<file path="src/rtl/sigmoid_pkg.sv">
// rtl/sigmoid_pkg.sv - shared constants, stage type and slope helper for the sigmoid scheduler
package sigmoid_pkg;
  localparam int XW      = 8;
  localparam int SQW     = 16;
  localparam int OW      = 10;
  localparam int IDW_MAX = 3;

  localparam logic signed [SQW-1:0] ONE_Q     = 16'sh0100;
  localparam logic signed [XW-1:0]  S_POS     = 8'sh10;
  localparam logic signed [XW-1:0]  S_NEG     = 8'shF0;
  localparam logic signed [XW-1:0]  X_NEG_SAT = -8'sd64;
  localparam logic signed [XW-1:0]  X_POS_SAT = 8'sd63;

  typedef struct packed {
    logic signed [XW-1:0]  x;
    logic signed [SQW-1:0] sq;
    logic [IDW_MAX-1:0]    id;
    logic                  v;
  } stage_t;

  // Piecewise slope term; saturates to 0 (negative side) or 1 (positive side).
  function automatic logic signed [XW-1:0] sig_slope(input logic signed [XW-1:0] x);
    logic signed [XW-1:0] y;
    logic signed [XW-1:0] z;
    y = x[XW-1] ? -x : x;
    z = y >>> 2;
    if (x[XW-1]) sig_slope = (x > X_NEG_SAT) ? S_NEG + z : '0;
    else         sig_slope = (x < X_POS_SAT) ? S_POS - z : 8'sd1;
  endfunction
endpackage

</file>
<file path="src/rtl/sigmoid_pipe.sv">
// rtl/sigmoid_pipe.sv - three-register sigmoid datapath with a global stall
module sigmoid_pipe
  import sigmoid_pkg::*;
(
  input  logic                 clk,
  input  logic                 rst_n,
  input  logic                 stall,
  input  logic                 in_valid,
  input  logic signed [XW-1:0] in_x,
  input  logic [IDW_MAX-1:0]   in_id,
  output logic                 out_valid,
  output logic [OW-1:0]        out_data,
  output logic [IDW_MAX-1:0]   out_id,
  output logic                 busy
);
  logic                  s0_v;
  logic signed [XW-1:0]  s0_x;
  logic [IDW_MAX-1:0]    s0_id;
  stage_t                s1;

  logic signed [XW-1:0]  s_val;
  logic signed [SQW-1:0] s_ext;
  logic signed [SQW-1:0] sq_next;
  logic signed [SQW-1:0] t;
  logic signed [SQW-1:0] diff;
  logic [OW-1:0]         res_next;
  logic                  unused_msbs;

  always_comb begin
    s_val    = sig_slope(s0_x);
    s_ext    = {{(SQW-XW){s_val[XW-1]}}, s_val};
    sq_next  = s_ext * s_ext;
    t        = s1.sq >>> 1;
    diff     = ONE_Q - t;
    res_next = s1.x[XW-1] ? t[OW-1:0] : diff[OW-1:0];
  end

  assign unused_msbs = ^{t[SQW-1:OW], diff[SQW-1:OW]};

  // Bubbles advance like real entries; only a stalled output freezes everything.
  always_ff @(posedge clk or negedge rst_n) begin
    if (!rst_n) begin
      s0_v      <= 1'b0;
      s0_x      <= '0;
      s0_id     <= '0;
      s1        <= '0;
      out_valid <= 1'b0;
      out_data  <= '0;
      out_id    <= '0;
    end else if (!stall) begin
      s0_v      <= in_valid;
      s0_x      <= in_x;
      s0_id     <= in_id;
      s1        <= '{x: s0_x, sq: sq_next, id: s0_id, v: s0_v};
      out_valid <= s1.v;
      out_data  <= res_next;
      out_id    <= s1.id;
    end
  end

  assign busy = s0_v | s1.v | out_valid;
endmodule

</file>
<file path="src/rtl/sigmoid_rr_sched.sv">
// rtl/sigmoid_rr_sched.sv - round-robin arbiter feeding one shared sigmoid pipeline
module sigmoid_rr_sched
  import sigmoid_pkg::*;
#(
  parameter int NREQ = 4,
  parameter int IDW  = $clog2(NREQ)
) (
  input  logic             clk,
  input  logic             rst_n,
  input  logic [NREQ-1:0]  req_valid,
  input  logic [NREQ*8-1:0] req_x,
  output logic [NREQ-1:0]  req_ready,
  output logic             out_valid,
  output logic [OW-1:0]    out_data,
  output logic [IDW-1:0]   out_id,
  input  logic             out_ready,
  output logic             busy
);
  logic [IDW-1:0]       last_grant;
  logic [IDW-1:0]       sel_id;
  logic [IDW:0]         cand;
  logic                 sel_found;
  logic                 stall;
  logic                 accept;
  logic signed [XW-1:0] sel_x;
  logic [IDW_MAX-1:0]   pipe_id;

  assign stall = out_valid & ~out_ready;

  // Search starts one past the last grant and wraps modulo NREQ.
  always_comb begin
    sel_found = 1'b0;
    sel_id    = '0;
    cand      = '0;
    for (int k = 1; k <= NREQ; k++) begin
      cand = {1'b0, last_grant} + (IDW+1)'(k);
      if (cand >= (IDW+1)'(NREQ)) cand = cand - (IDW+1)'(NREQ);
      if (!sel_found && req_valid[cand[IDW-1:0]]) begin
        sel_found = 1'b1;
        sel_id    = cand[IDW-1:0];
      end
    end
  end

  always_comb begin
    sel_x = '0;
    for (int i = 0; i < NREQ; i++) begin
      if (sel_id == IDW'(i)) sel_x = req_x[i*XW +: XW];
    end
  end

  assign accept    = rst_n & ~stall & sel_found;
  assign req_ready = accept ? (NREQ'(1) << sel_id) : '0;

  always_ff @(posedge clk or negedge rst_n) begin
    if (!rst_n)      last_grant <= IDW'(NREQ - 1);
    else if (accept) last_grant <= sel_id;
  end

  sigmoid_pipe u_pipe (
    .clk       (clk),
    .rst_n     (rst_n),
    .stall     (stall),
    .in_valid  (accept),
    .in_x      (sel_x),
    .in_id     (IDW_MAX'(sel_id)),
    .out_valid (out_valid),
    .out_data  (out_data),
    .out_id    (pipe_id),
    .busy      (busy)
  );

  assign out_id = pipe_id[IDW-1:0];

  generate
    if (IDW < IDW_MAX) begin : g_id_pad
      logic unused_id_msbs;
      assign unused_id_msbs = ^pipe_id[IDW_MAX-1:IDW];
    end
  endgenerate
endmodule

</file>
<file path="config.mk">
export PLATFORM = asap7
export DESIGN_NAME = sigmoid_rr_sched
export DESIGN_NICKNAME = d
export VERILOG_FILES = /design/src/rtl/sigmoid_pkg.sv /design/src/rtl/sigmoid_pipe.sv /design/src/rtl/sigmoid_rr_sched.sv
export SDC_FILE = /design/constraint.sdc
export NUM_CORES = 1
export LEC_CHECK = 0
export BUFFER_PORTS_ARGS = -buffer_cell BUFx4_ASAP7_75t_R
export CAP_MARGIN = 20
export CORE_ASPECT_RATIO = 0.8
export CORE_MARGIN = 0.5
export CORE_UTILIZATION = 40
export CORNER = TC
export CTS_CLUSTER_SIZE = 25
export DETAILED_ROUTE_END_ITERATION = 7
export GPL_ROUTABILITY_DRIVEN = 0
export PLACE_DENSITY = 0.71
export RECOVER_POWER = 25
export SLEW_MARGIN = 20
export SYNTH_ARGS = -nofsm -noshare
export SYNTH_HDL_FRONTEND = slang
export SYNTH_SLANG_ARGS = --single-unit
</file>
<file path="constraint.sdc">
# times in ps, capacitances in fF
create_clock -name clk -period 480 [get_ports clk]
set_clock_uncertainty 15 [all_clocks]
set_input_delay 48 -clock clk [delete_from_list [all_inputs] [get_ports clk]]
set_output_delay 48 -clock clk [all_outputs]
set_load 1 [all_outputs]
</file>
# [Yosys cells after proc, flatten, opt, wreduce, memory -nomap -nowiden]
# Cells that the tools add are included.
[word_totals] inputBits=39 wordCells=82 regBits=48 out_inout_bits=18
[classes] bitwise=7 mux=30 eq_ne=3 shift=1 n_lt_le_gt_ge=10 n_addsub=12 n_reduce_logical=7 multipliers=1
[op_table] operator="2-to-1 mux 8 bit" count=8
[op_table] operator="2-to-1 mux 2 bit" count=8
[op_table] operator=">= comparator 3 bit, second input constant" count=4
[op_table] operator="< comparator 2 x 3 -> 1 bit, second input constant" count=4
[op_table] operator="multiplier 8 x 8 -> 11 bit" count=1
[op_table] operator="2-to-1 mux 10 bit" count=1
[op_table] operator="subtractor 10 bit, first input constant" count=1
[op_table] operator="binary-select mux 1 bit (select 2 bit)" count=4
[op_table] operator="greater-than comparator 8 x 7 -> 1 bit, second input constant" count=1
[op_table] operator="< comparator 8 x 7 -> 1 bit, second input constant" count=1
[op_table] operator="2-to-1 mux 1 bit" count=8
[op_table] operator="negation 8 bit" count=1
[op_table] operator="subtractor 2 x 1 -> 2 bit, second input constant" count=4
[op_table] operator="adder 5 x 6 -> 7 bit, first input constant" count=1
[op_table] operator="subtractor 6 x 6 -> 7 bit, first input constant" count=1
[op_table] operator="adder 2 x 2 -> 3 bit, second input constant" count=2
[op_table] operator="equality test 2 bit, second input constant" count=2
[op_table] operator="2-to-1 mux 4 bit" count=1
[op_table] operator="<< shifter 1 x 2 -> 4 bit, first input constant" count=1
[op_table] operator="adder 2 x 1 -> 3 bit, second input constant" count=1
[op_table] operator="adder 2 x 3 -> 3 bit, second input constant" count=1
[op_table] operator="AND 1 bit" count=3
[op_table] operator="logical AND 1 bit" count=3
[op_table] operator="zero test 1 bit" count=3
[op_table] operator="4 further kinds" count=6

# [Depth between registers and ports, before layout]
# Gate-level depths: netlist of the first run.
[logic_depth] word_depth=20 ltp_mapped=10 mapped_depth_nobuf=8

# [Hierarchy]
# A second synthesis of the first run with hierarchy kept.
[hier_totals] cells_unflattened=343 area_unflattened_um2=45.300
[modules_own_cells] module="sigmoid_pipe" instances=1 cells_per_inst=262 area_each_um2=35.867
[modules_own_cells] module="sigmoid_rr_sched" instances=1 cells_per_inst=81 area_each_um2=9.433

# [Worst setup path before layout of the first run]
# OpenSTA, ideal clock, no wires.
[synth_path] kind="register to register" start="register u_pipe.s0_x[4]" end="register u_pipe.s1[10] (netlist bit)" required_ps=437.8 path_slack_ps=93.7 path_buffers=2 setup_ps=27.2 arrival_time_ps=344.1 path_stages_with_launch=11 path_cell_list="DFFASRHQNx1 -> BUFx6f -> AND5x2 -> AO21x2 -> OA211x2 -> BUFx6f -> AO32x1 -> AO21x2 -> OR5x1 -> AND3x1 -> AOI22x1"
[synth_via] elab_chain_cells=6
[synth_rtl] element="start: declaration" line_no="sigmoid_pipe.sv:17" source="logic signed [XW-1:0] s0_x;"
[synth_rtl] element="start signal: assignment" line_no="sigmoid_pipe.sv:52" source="s0_x <= in_x;"
[synth_rtl] element="negation 8 bit" line_no="sigmoid_pkg.sv:25" source="y = x[XW-1] ? -x : x;"
[synth_rtl] element="2-to-1 mux 8 bit" line_no="sigmoid_pkg.sv:25"
[synth_rtl] element="subtractor 6 x 6 -> 7 bit / adder 5 x 6 -> 7 bit (equally long branches)" line_no="sigmoid_pkg.sv:28, sigmoid_pkg.sv:27"
[synth_rtl] element="2-to-1 mux 8 bit (on tied branches)" line_no="sigmoid_pkg.sv:28, sigmoid_pkg.sv:27"
[synth_rtl] element="2-to-1 mux 8 bit (*)" line_no="sigmoid_pkg.sv:27" source="if (x[XW-1]) sig_slope = (x > X_NEG_SAT) ? S_NEG + z : '0;"
[synth_rtl] element="multiplier 8 x 8 -> 11 bit (*)" line_no="sigmoid_pipe.sv:32" source="sq_next = s_ext * s_ext;"
[synth_rtl] element="end signal: assignment" line_no="sigmoid_pipe.sv:54" source="s1 <= '{x: s0_x, sq: sq_next, id: s0_id, v: s0_v};"
[synth_rtl] element="end: declaration" line_no="sigmoid_pipe.sv:19" source="stage_t s1;"
# Every way passes the cells marked *; elsewhere a longest branch is shown, timed or not.
# A chain may end at the register's enable or synchronous reset.

# [Final worst setup path of the first run]
[layout_path] start="register last_grant[1]" end="output port req_ready[0]"
[layout_via] elab_chain_cells=17
[layout_rtl] element="start: declaration" line_no="sigmoid_rr_sched.sv:19" source="logic [IDW-1:0] last_grant;"
[layout_rtl] element="start signal: assignment" line_no="sigmoid_rr_sched.sv:56" source="if (!rst_n) last_grant <= IDW'(NREQ - 1);"
[layout_rtl] element="start signal: assignment" line_no="sigmoid_rr_sched.sv:57" source="else if (accept) last_grant <= sel_id;"
[layout_rtl] element="adder 2 x 1 -> 3 bit" line_no="sigmoid_rr_sched.sv:36" source="cand = {1'b0, last_grant} + (IDW+1)'(k);"
[layout_rtl] element=">= comparator 3 bit / subtractor 2 x 1 -> 2 bit (equally long branches)" line_no="sigmoid_rr_sched.sv:37" source="if (cand >= (IDW+1)'(NREQ)) cand = cand - (IDW+1)'(NREQ);"
[layout_rtl] element="2-to-1 mux 2 bit" line_no="sigmoid_rr_sched.sv:37"
[layout_rtl] element="binary-select mux 1 bit (select 2 bit)" line_no="sigmoid_rr_sched.sv:38" source="if (!sel_found && req_valid[cand[IDW-1:0]]) begin"
[layout_rtl] element="2-to-1 mux 1 bit (not written as such)" line_no="sigmoid_rr_sched.sv:38"
[layout_rtl] element="2-to-1 mux 1 bit" line_no="sigmoid_rr_sched.sv:38"
[layout_rtl] element="zero test 1 bit" line_no="sigmoid_rr_sched.sv:38"
[layout_rtl] element="logical AND 1 bit" line_no="sigmoid_rr_sched.sv:38"
[layout_rtl] element="2-to-1 mux 1 bit" line_no="sigmoid_rr_sched.sv:38"
[layout_rtl] element="zero test 1 bit" line_no="sigmoid_rr_sched.sv:38"
[layout_rtl] element="logical AND 1 bit" line_no="sigmoid_rr_sched.sv:38"
[layout_rtl] element="2-to-1 mux 1 bit" line_no="sigmoid_rr_sched.sv:38"
[layout_rtl] element="zero test 1 bit" line_no="sigmoid_rr_sched.sv:38"
[layout_rtl] element="logical AND 1 bit" line_no="sigmoid_rr_sched.sv:38"
[layout_rtl] element="2-to-1 mux 2 bit / 2-to-1 mux 1 bit (equally long branches)" line_no="sigmoid_rr_sched.sv:38"
[layout_rtl] element="<< shifter 1 x 2 -> 4 bit / AND 1 bit (equally long branches)" line_no="sigmoid_rr_sched.sv:53, sigmoid_rr_sched.sv:52"
[layout_rtl] element="2-to-1 mux 4 bit (*)" line_no="sigmoid_rr_sched.sv:53" source="assign req_ready = accept ? (NREQ'(1) << sel_id) : '0;"
[layout_rtl] element="end: declaration" line_no="sigmoid_rr_sched.sv:12" source="output logic [NREQ-1:0] req_ready,"
# Every way passes the cells marked *; elsewhere a longest branch is shown, timed or not. The select of a mux whose other input is x is not followed.

==> results of run 1 <==
[layout by cell type, fill, tap and decap left out, types with 9 or more instances in the layout]
cell,Yosys,final
OAI21x1,12,12
AOI21x1,11,11
NAND2x1,21,21
AO21x1,33,33
DFFASRHQNx1,36,36
OA211x2,9,9
AND2x2,24,24
TIEHIx1,1,36
BUFx4,0,59
NOR2x1,14,14
OR3x1,16,16
OA21x2,16,16
AND3x1,14,14
INVx1,29,29
[metrics by stage]
stage	cells	hold slack (ps)	setup slack (ps)
3_3_place_gp	454	44.1	63.2
2_1_floorplan	350	6.33	93.7
6_report	463	11.6	44.9
5_1_grt	463	10.6	28.4
3_5_place_dp	454	44.6	58.5
4_1_cts	463	5.79	44.1
[worst max-delay path: cells and delay by family (launching register included)]
family	cells	cell delay, ps
and+or+nand+nor	3	101
DFF	1	79
AOI/OAI and AO/OA	2	79
buffers and inverters	2	55
[routing by layer]
layer,up-vias,share of wire [%]
M3,168,48
M2,1697,40
M6,0,0
M7,-,0
M1,1222,-
M4,19,10
M5,0,1.3
[area by class of cell]
| type | instances | area (µm²) |
|---|---|---|
| Multi-Input combinational cell | 226 | 23.9 |
| Inverter | 29 | 1.27 |
| Clock buffer | 7 | 0.758 |
| Fill cell | 500 | 50.8 |
| Clock inverter | 1 | 0.0875 |
| Tap cell | 66 | 1.92 |
| Tie cell | 37 | 1.62 |
| Timing Repair Buffer | 61 | 6.09 |
| Sequential cell | 36 | 13.6 |
[power breakdown]
part / switching [µW] / internal (µW) / leakage, µW
Sequential: 48.8 / 140 / 0.00618
Combinational: 227 / 237 / 0.0282
Clock: 29.9 / 28.8 / 0.00101
Total: 305 / 406 / 0.0354
[registers in the layout, indices dropped and copies added (netlist names)]
name,count
u_pipe.s1,11
u_pipe.out_data,9
u_pipe.s0_x,8
last_grant,2
u_pipe.out_id,2
u_pipe.s0_id,2
u_pipe.out_valid,1
u_pipe.s0_v,1
[what timing repair did]
| item | 4_1_cts | 5_1_grt |
|---|---|---|
| hold endpoints to repair | 34 | 0 |
| hold buffers | 1 | 0 |
| endpoints found under the setup margin | 0 | 0 |
| gates resized for setup | 0 | 0 |
[worst max-delay path by stage]
stage	start	end	slack [ps]	cells past startpoint
floorplan	u_pipe.s0_x[4]	u_pipe.s1[10]	94	10
global placement	u_pipe.s0_x[2]	u_pipe.s1[10]	63	8
detailed placement	u_pipe.s0_x[2]	u_pipe.s1[10]	59	8
CTS	last_grant[1]	req_ready[0]	44	7
global route	last_grant[1]	req_ready[0]	28	7
finish	last_grant[1]	req_ready[0]	45	7
[logic make-up after synthesis]
logic type	after synthesis
DFF	36
other	2
buffers and inverters	51
AOI/OAI and AO/OA	102
xor gates and xnor gates	12
and+or+nand+nor	112
==> results.cfg, run 1 <==
[outcome]
status = complete, no violations

[cells_and_area]
area_growth_pct = 20.9
insertedDiodeCount = 0
design_area_um2 = 49.3
fin_nets = 435
finalCoreUtilization_pct = 49.2
drive_gt1_share_pct = 37.3

[hold_path]
worstHoldStart = out_ready
hold_class = primary input to flop
whs_path_depth = 3
holdPathEnd = u_pipe.s1[12]

[route]
via_count = 3106
avgRoutedWirePerCell_um = 1.64
m2_length_um = 307
wirelength_um = 759
routed-wl-m4_um = 79
wl_m3_um = 362
drt_iter0_markers = 42
ant_nets = 0
drc = 0
drt_pre_antenna_iters = 4
via_per_inst = 6.71

[global_route]
grt.busiest_layer = M2
track_usage_pct = 7.95
grt_pass1_vias = 2857
grt_max_degree = 38
grtUsagem4_pct = 3.62
grtUsagem2_pct = 18.1
gr-usage-m3_pct = 15.9
overflow = 0
grt_pass1_wl_mm = 1.28

[yosys]
syn_area_um2 = 40.8
synth-adder-area-share_pct = 0
synthSimpleGateAreaFrac_pct = 25.8
synth.most_common_cell = DFFASRHQNx1
yosysUniqueCellTypes = 39
synthFlopType = DFFASRHQNx1
ys_async_sr_fraction_pct = 100
syn_inst = 315
synthTopCellsByCount = DFFASRHQNx1 (36), AO21x1 (33), INVx1 (29)
yosysWarnings = 1
ys_ff_latch = 36
synth_compound_area_share_pct = 28.0
synth_area_leaders = DFFASRHQNx1 (33%), AO21x1 (7.1%), AND2x2 (5.2%)
yosysSeqAreaShare_pct = 33.5
post-synth-top-area-fraction_pct = 33.5
synth-xor-area-share_pct = 4.76
synth_comb_area_leader = compound AO/OA/AOI/OAI gates
yosysTopAreaCell = DFFASRHQNx1
syn_area_per_cell_um2 = 0.129

[pwr]
powerDensity_nw_per_um2 = 14400
finalPower_uw = 711
p_leak_uw = 0.0354
ir_drop_uv = 5100

[timing]
period_share_pct = 90.6
rsz0062_at_grt = false
worst_pin_slew_ps = 206
final-hold-violation-count = 0
slew_headroom_pct = 35.6
period_minus_slack_ps = 435
maxSlewViolCount = 0
setup_violations = 0
setup_tns_ps = 0
fmax_ghz = 2.30

[worst_setup_path]
crit_path_start_kind = flop
critPathMostFrequentCell = AND2x2
worst-r2r-setup-slack_ps = 52
critical_path_arrival_ps = 372
crit_slowest_cell = DFFASRHQNx1
reg2reg_depth = 8
worstPathCellList = INVx1, AND2x2, AO21x1, AO221x1, NOR2x1, AND2x2, BUFx4
timing.rr.start = u_pipe.s0_x[2]
r2r_end = u_pipe.s1[10]
worstSetupPathType = flop to primary output
cp.required_ps = 417
path_max_fanout = 13
end_kind = primary output
critPathMaxStageDelay_ps = 79

[placed_design]
placed_cell_area_um2 = 48.4
dp_hpwl_um = 588
io_buffers = 55

[floorplanning]
ios = 57
dieArea_um2 = 123
die_x_um = 12.3
floorplan.initialDensity_pct = 40.7
row_count = 33
dieHeight_um = 10.0
core_region_area_um2 = 100

[clock_tree]
numClockSinks = 36
clock_latency_ps = 56
cts_tree = done
clockBufferDepth = 2
cts_setup_buffers = 0
clkTransAtPathRegs_ps = 23
cts.htree.levels = 2
cts-root-buf = BUFx4
cts_buffers = 5

[job]
maxCapViolCount = 0
Power figures use the tool's default switching activity.
==> inputs of run 2 (changes only) <==
- CORE_UTILIZATION: 40 -> 33
- PLACE_DENSITY: 0.71 -> 0.63
==> run 2 against run 1 <==
  * Sequential share of layout area decreased by 0.11 points
  * Core utilization is 8.1 points lower
  * Global-route usage decreased by 1.3 points
==> results.cfg, run 2 (synthesis gave the netlist of run 1 again) <==
[route]
routed-wl-m4_um = 89
drt_pre_antenna_iters = 4
avgRoutedWirePerCell_um = 1.62
m2_length_um = 312
drc = 0
drt_iter0_markers = 105
wirelength_um = 758
ant_nets = 0
wl_m3_um = 345
via_per_inst = 6.59
via_count = 3090

[worst_setup_path]
worstSetupPathType = flop to primary output
crit_path_start_kind = flop
critical_path_arrival_ps = 373
cp.required_ps = 417
timing.rr.start = u_pipe.s0_x[2]
worstPathCellList = INVx1, AND2x2, AO21x1, AO221x1, NOR2x1, AND2x2, BUFx4
crit_slowest_cell = DFFASRHQNx1
end_kind = primary output
r2r_end = u_pipe.s1[10]
path_max_fanout = 13
critPathMostFrequentCell = AND2x2
worst-r2r-setup-slack_ps = 47
critPathMaxStageDelay_ps = 80
reg2reg_depth = 8

[timing]
slew_headroom_pct = 34.2
setup_violations = 0
rsz0062_at_grt = false
period_minus_slack_ps = 436
period_share_pct = 90.9
setup_tns_ps = 0
final_critical_path_setup_slack_ps = 43.5
maxSlewViolCount = 0
worst_pin_slew_ps = 211
final-hold-violation-count = 0
fmax_ghz = 2.29

[pwr]
powerDensity_nw_per_um2 = 14400
ir_drop_uv = 2910
p_leak_uw = 0.0354

[placed_design]
io_buffers = 55
dp_slack_ps = 57.0
dp_hpwl_um = 590

[clock_tree]
clockBufferDepth = 2
clock_latency_ps = 57
numClockSinks = 36
ctsHoldBuffers = 1
cts_resized = 0
cts-root-buf = BUFx4
cts.htree.levels = 2
clkTransAtPathRegs_ps = 22
cts_tree = done
cts_buffers = 5
cts_setup_buffers = 0

[cells_and_area]
finalCoreUtilization_pct = 41.2
layout_commonest_cell = BUFx4
drive_gt1_share_pct = 37.3
area_growth_pct = 21.4
multiInputGateArea_um2 = 23.9
reg.largest.list = u_pipe.s1 (11), u_pipe.out_data (9), u_pipe.s0_x (8)
insertedDiodeCount = 0
fin_nets = 435
largest_reg_flops = 11
mostFrequentLayoutCells = BUFx4 (59), DFFASRHQNx1 (36), TIEHIx1 (36)
regMostFlops = u_pipe.s1
regArea_um2 = 13.6
fillers = 614

[outcome]
status = complete, no violations

[global_route]
grt_pass1_vias = 2809
overflow = 0
grt_max_degree = 38
track_usage_pct = 6.63
grt_pass1_wl_mm = 1.29

[floorplanning]
core_region_area_um2 = 120
die_x_um = 13.4
row_count = 36
dieArea_um2 = 147
ios = 57
dieHeight_um = 10.9
floorplan.initialDensity_pct = 33.9

[hold_path]
whs_path_depth = 3
holdPathEnd = u_pipe.s1[12]
worstHoldStart = out_ready
hold_class = primary input to flop

[job]
maxCapViolCount = 0
[run 2: cell types whose count changed in the layout (fill, tap and decap cells not counted), sizes merged]
cell	before	now
BUF	68	67
INV	30	31
[run 2: layout make-up]
class | instances | share of cell area [%]
multi-input cells | 226 | 48.2
repair buffers | 61 | 12.3
inverters | 29 | 2.56
clock buffers | 6 | 1.44
tie cells | 37 | 3.27
well taps | 72 | 4.24
flip-flops and latches | 36 | 27.6
clock inverters | 2 | 0.324
[run 2: power breakdown]
part	switching (µW)	internal (µW)
sequential	49.3	140
combinational	226	237
clock	31.6	29.4
total	307	407
[run 2: critical path: cells and delay by family, from the launching register on]
family	cells	cell delay (ps)
compound gates	2	79
buf+inv	2	54
flops	1	80
simple gates	3	101
[run 2: worst max path at each step]
stage	endpoint	start	depth (start not counted)
final	req_ready[0]	last_grant[1]	7
after floorplan	u_pipe.s1[10]	u_pipe.s0_x[4]	10
after detailed placement	u_pipe.s1[10]	u_pipe.s0_x[2]	8
after global routing	req_ready[0]	last_grant[1]	7
after CTS	req_ready[0]	last_grant[1]	7
after global placement	u_pipe.s1[10]	u_pipe.s0_x[2]	8
[run 2: metal layers]
| metal | up-vias | part of all wire [%] | track usage [%] |
|---|---|---|---|
| M5 | 0 | 1.3 | 1.16 |
| M2 | 1680 | 41 | 16.3 |
| M6 | 0 | 0 | 0 |
| M1 | 1222 | - | - |
| M3 | 167 | 46 | 11.9 |
| M4 | 21 | 12 | 3.33 |
| M7 | - | 0 | 0 |
[run 2: metrics by stage]
stage | hold WS, ps | power, µW | instances | area [µm²]
floorplan | 6.33 | 605 | 350 | 42.3
global placement | 44.2 | 653 | 460 | 48.6
detailed placement | 44.8 | 655 | 460 | 48.6
CTS | 4.38 | 716 | 469 | 49.5
global route | 9.84 | 745 | 469 | 49.5
finish | 11.9 | 714 | 469 | 49.5
==> inputs of run 3 (changes only) <==
- CORE_UTILIZATION: 33 -> 57
- PLACE_DENSITY: 0.63 -> 0.91
==> run 3 against run 2 <==
  * Register-to-register slack worse by 5 ps
  * Maximum frequency fell by 0.35%
  * Routed wire length down 2.0%
  * Setup slack worse by 1.5 ps
  * Worst hold slack got worse by 0.92 ps
  * Power is 1.1% lower
  * Cell count decreased by 3.6%
  * Die area down 39%
  * Flip-flop and latch count unchanged
  * Core utilization rose by 30 points
  * Largest power group unchanged
==> results.cfg, run 3 (synthesis gave the netlist of run 1 again) <==
[outcome]
status = complete, no violations

[pwr]
power_frac_seq_pct = 26.5
netSwitchingPower_uw = 308
powerDensity_nw_per_um2 = 14400
ir_drop_uv = 4090
p_clk_share_pct = 7.5
comb_power_share_pct = 66.0
p_int_uw = 398
swShare_pct = 43.6
p_leak_uw = 0.0353

[timing]
setup_violations = 0
maxSlewViolCount = 0
setup_tns_ps = 0
period_minus_slack_ps = 438
worst_pin_slew_ps = 209
rsz0062_at_grt = false
slew_headroom_pct = 34.8
period_share_pct = 91.3
fmax_ghz = 2.28
final-hold-violation-count = 0

[route]
wl_m3_um = 386
top_layer = M5
drt_iter0_markers = 45
wirelength_um = 743
via_count = 3107
routed-wl-m4_um = 78
m2_length_um = 267
drc = 0
drt_pre_antenna_iters = 3
via_per_inst = 6.87
avgRoutedWirePerCell_um = 1.64
ant_nets = 0

[clock_tree]
clock_latency_ps = 55
cts.htree.levels = 2
clkTransAtPathRegs_ps = 36
numClockSinks = 36
cts_tree = done
cts-root-buf = BUFx2
clockBufferDepth = 2
cts_setup_buffers = 0
cts_buffers = 5

[worst_setup_path]
cp.required_ps = 497
path_delay_family = compound AO/OA/AOI/OAI gates
critical_path_arrival_ps = 455
end_kind = flop
critPathMostFrequentCell = AO21x2
worstSetupPathType = flop to flop
path_max_fanout = 11
critPathMaxStageDelay_ps = 104
reg2reg_depth = 8
crit_slowest_cell = DFFASRHQNx1
cp_num_buf_inv = 0
worstPathCellList = AND5x2, AO21x2, OA211x2, AO32x1, AO21x2, OR5x1, AND3x1, AOI22x1
crit_path_start_kind = flop
crit_cells = 8

[job]
maxCapViolCount = 0

[floorplanning]
dieHeight_um = 8.56
die_x_um = 10.5
row_count = 27
floorplan.initialDensity_pct = 59.5
dieArea_um2 = 89.5
ios = 57
core_region_area_um2 = 68.5

[global_route]
grt_pass1_wl_mm = 1.28
grt_max_degree = 38
grt_pass1_vias = 2875
track_usage_pct = 10.6
overflow = 0

[cells_and_area]
insertedDiodeCount = 0
fin_nets = 436
mostFrequentLayoutCells = BUFx4 (54), DFFASRHQNx1 (36), TIEHIx1 (36)
area_growth_pct = 19.9
reg.largest.list = u_pipe.s1 (11), u_pipe.out_data (9), u_pipe.s0_x (8)
largest_reg_flops = 11
regMostFlops = u_pipe.s1
fillers = 370
layout_commonest_cell = BUFx4
design_area_um2 = 48.9
drive_gt1_share_pct = 37.4

[hold_path]
whs_path_depth = 3
hold_class = primary input to flop

[placed_design]
io_buffers = 55
dp_hpwl_um = 591
placed_cell_area_um2 = 48.0
## run 3: cell types whose count changed in the layout (fill, tap and decap cells not counted), sizes merged
| cell | previous run | this run |
|---|---|---|
| BUF | 67 | 68 |
## run 3: repair_timing
item / CTS / global route
resized for setup: 0 / 0
endpoints found under the hold margin: 34 / 4
hold buffers: 1 / 1
## run 3: layout make-up
class	instances	area [µm²]	area share (%)
timing repair buffer	62	6.17	12.6
inverter	29	1.27	2.60
clock buffer	6	0.569	1.16
sequential	36	13.6	27.9
multi-input combinational	226	23.9	48.8
tie	37	1.62	3.31
clock inverter	2	0.160	0.328
tap	54	1.57	3.22
## run 3: power groups by stage
stage          Combinational (µW)  Sequential [µW]  Clock (µW)
5_1_grt                       487              190        55.4
6_report                      466              187        52.6
3_5_place_dp                  465              190           0
3_3_place_gp                  458              189           0
2_1_floorplan                 438              166           0
4_1_cts                       466              187        52.9
## run 3: path summary, 6_finish.rpt
path                                  from            endpoint  slack (ps)
max                         u_pipe.s0_x[2]       u_pipe.s1[10]          42
min                              out_ready       u_pipe.s1[12]          11
max reg2reg                 u_pipe.s0_x[2]       u_pipe.s1[10]          42
min reg2reg                u_pipe.s0_id[0]        u_pipe.s1[1]          35
max in group asynchronous            rst_n       last_grant[0]         333
min in group asynchronous            rst_n  u_pipe.out_data[9]          31
## run 3: worst reg2reg max path: cells and delay by family, from the launching register on
family | cells | stage delay [ps]
AOI/OAI and AO/OA | 5 | 172
DFF | 1 | 104
and+or+nand+nor | 3 | 128
## run 3: per-layer routing
| layer | GRT usage, % | up-vias |
|---|---|---|
| M4 | 4.60 | 22 |
| M7 | 0 | - |
| M2 | 23.3 | 1671 |
| M1 | - | 1224 |
| M5 | 1.71 | 0 |
| M6 | 0 | 0 |
| M3 | 22.0 | 190 |
## run 3: metrics by stage
step                worst slack, ps  instances  hold WS, ps  utilization [%]  total power, µW
detailed placement             53.1        442         44.4             70.1              655
floorplan                      93.7        350         6.33                -              605
global route                   28.4        452         9.98             71.3              732
global placement               64.5        442         44.4             70.1              646
finish                         42.0        452         10.9             71.3              706
CTS                            44.5        451         3.04             71.3              705
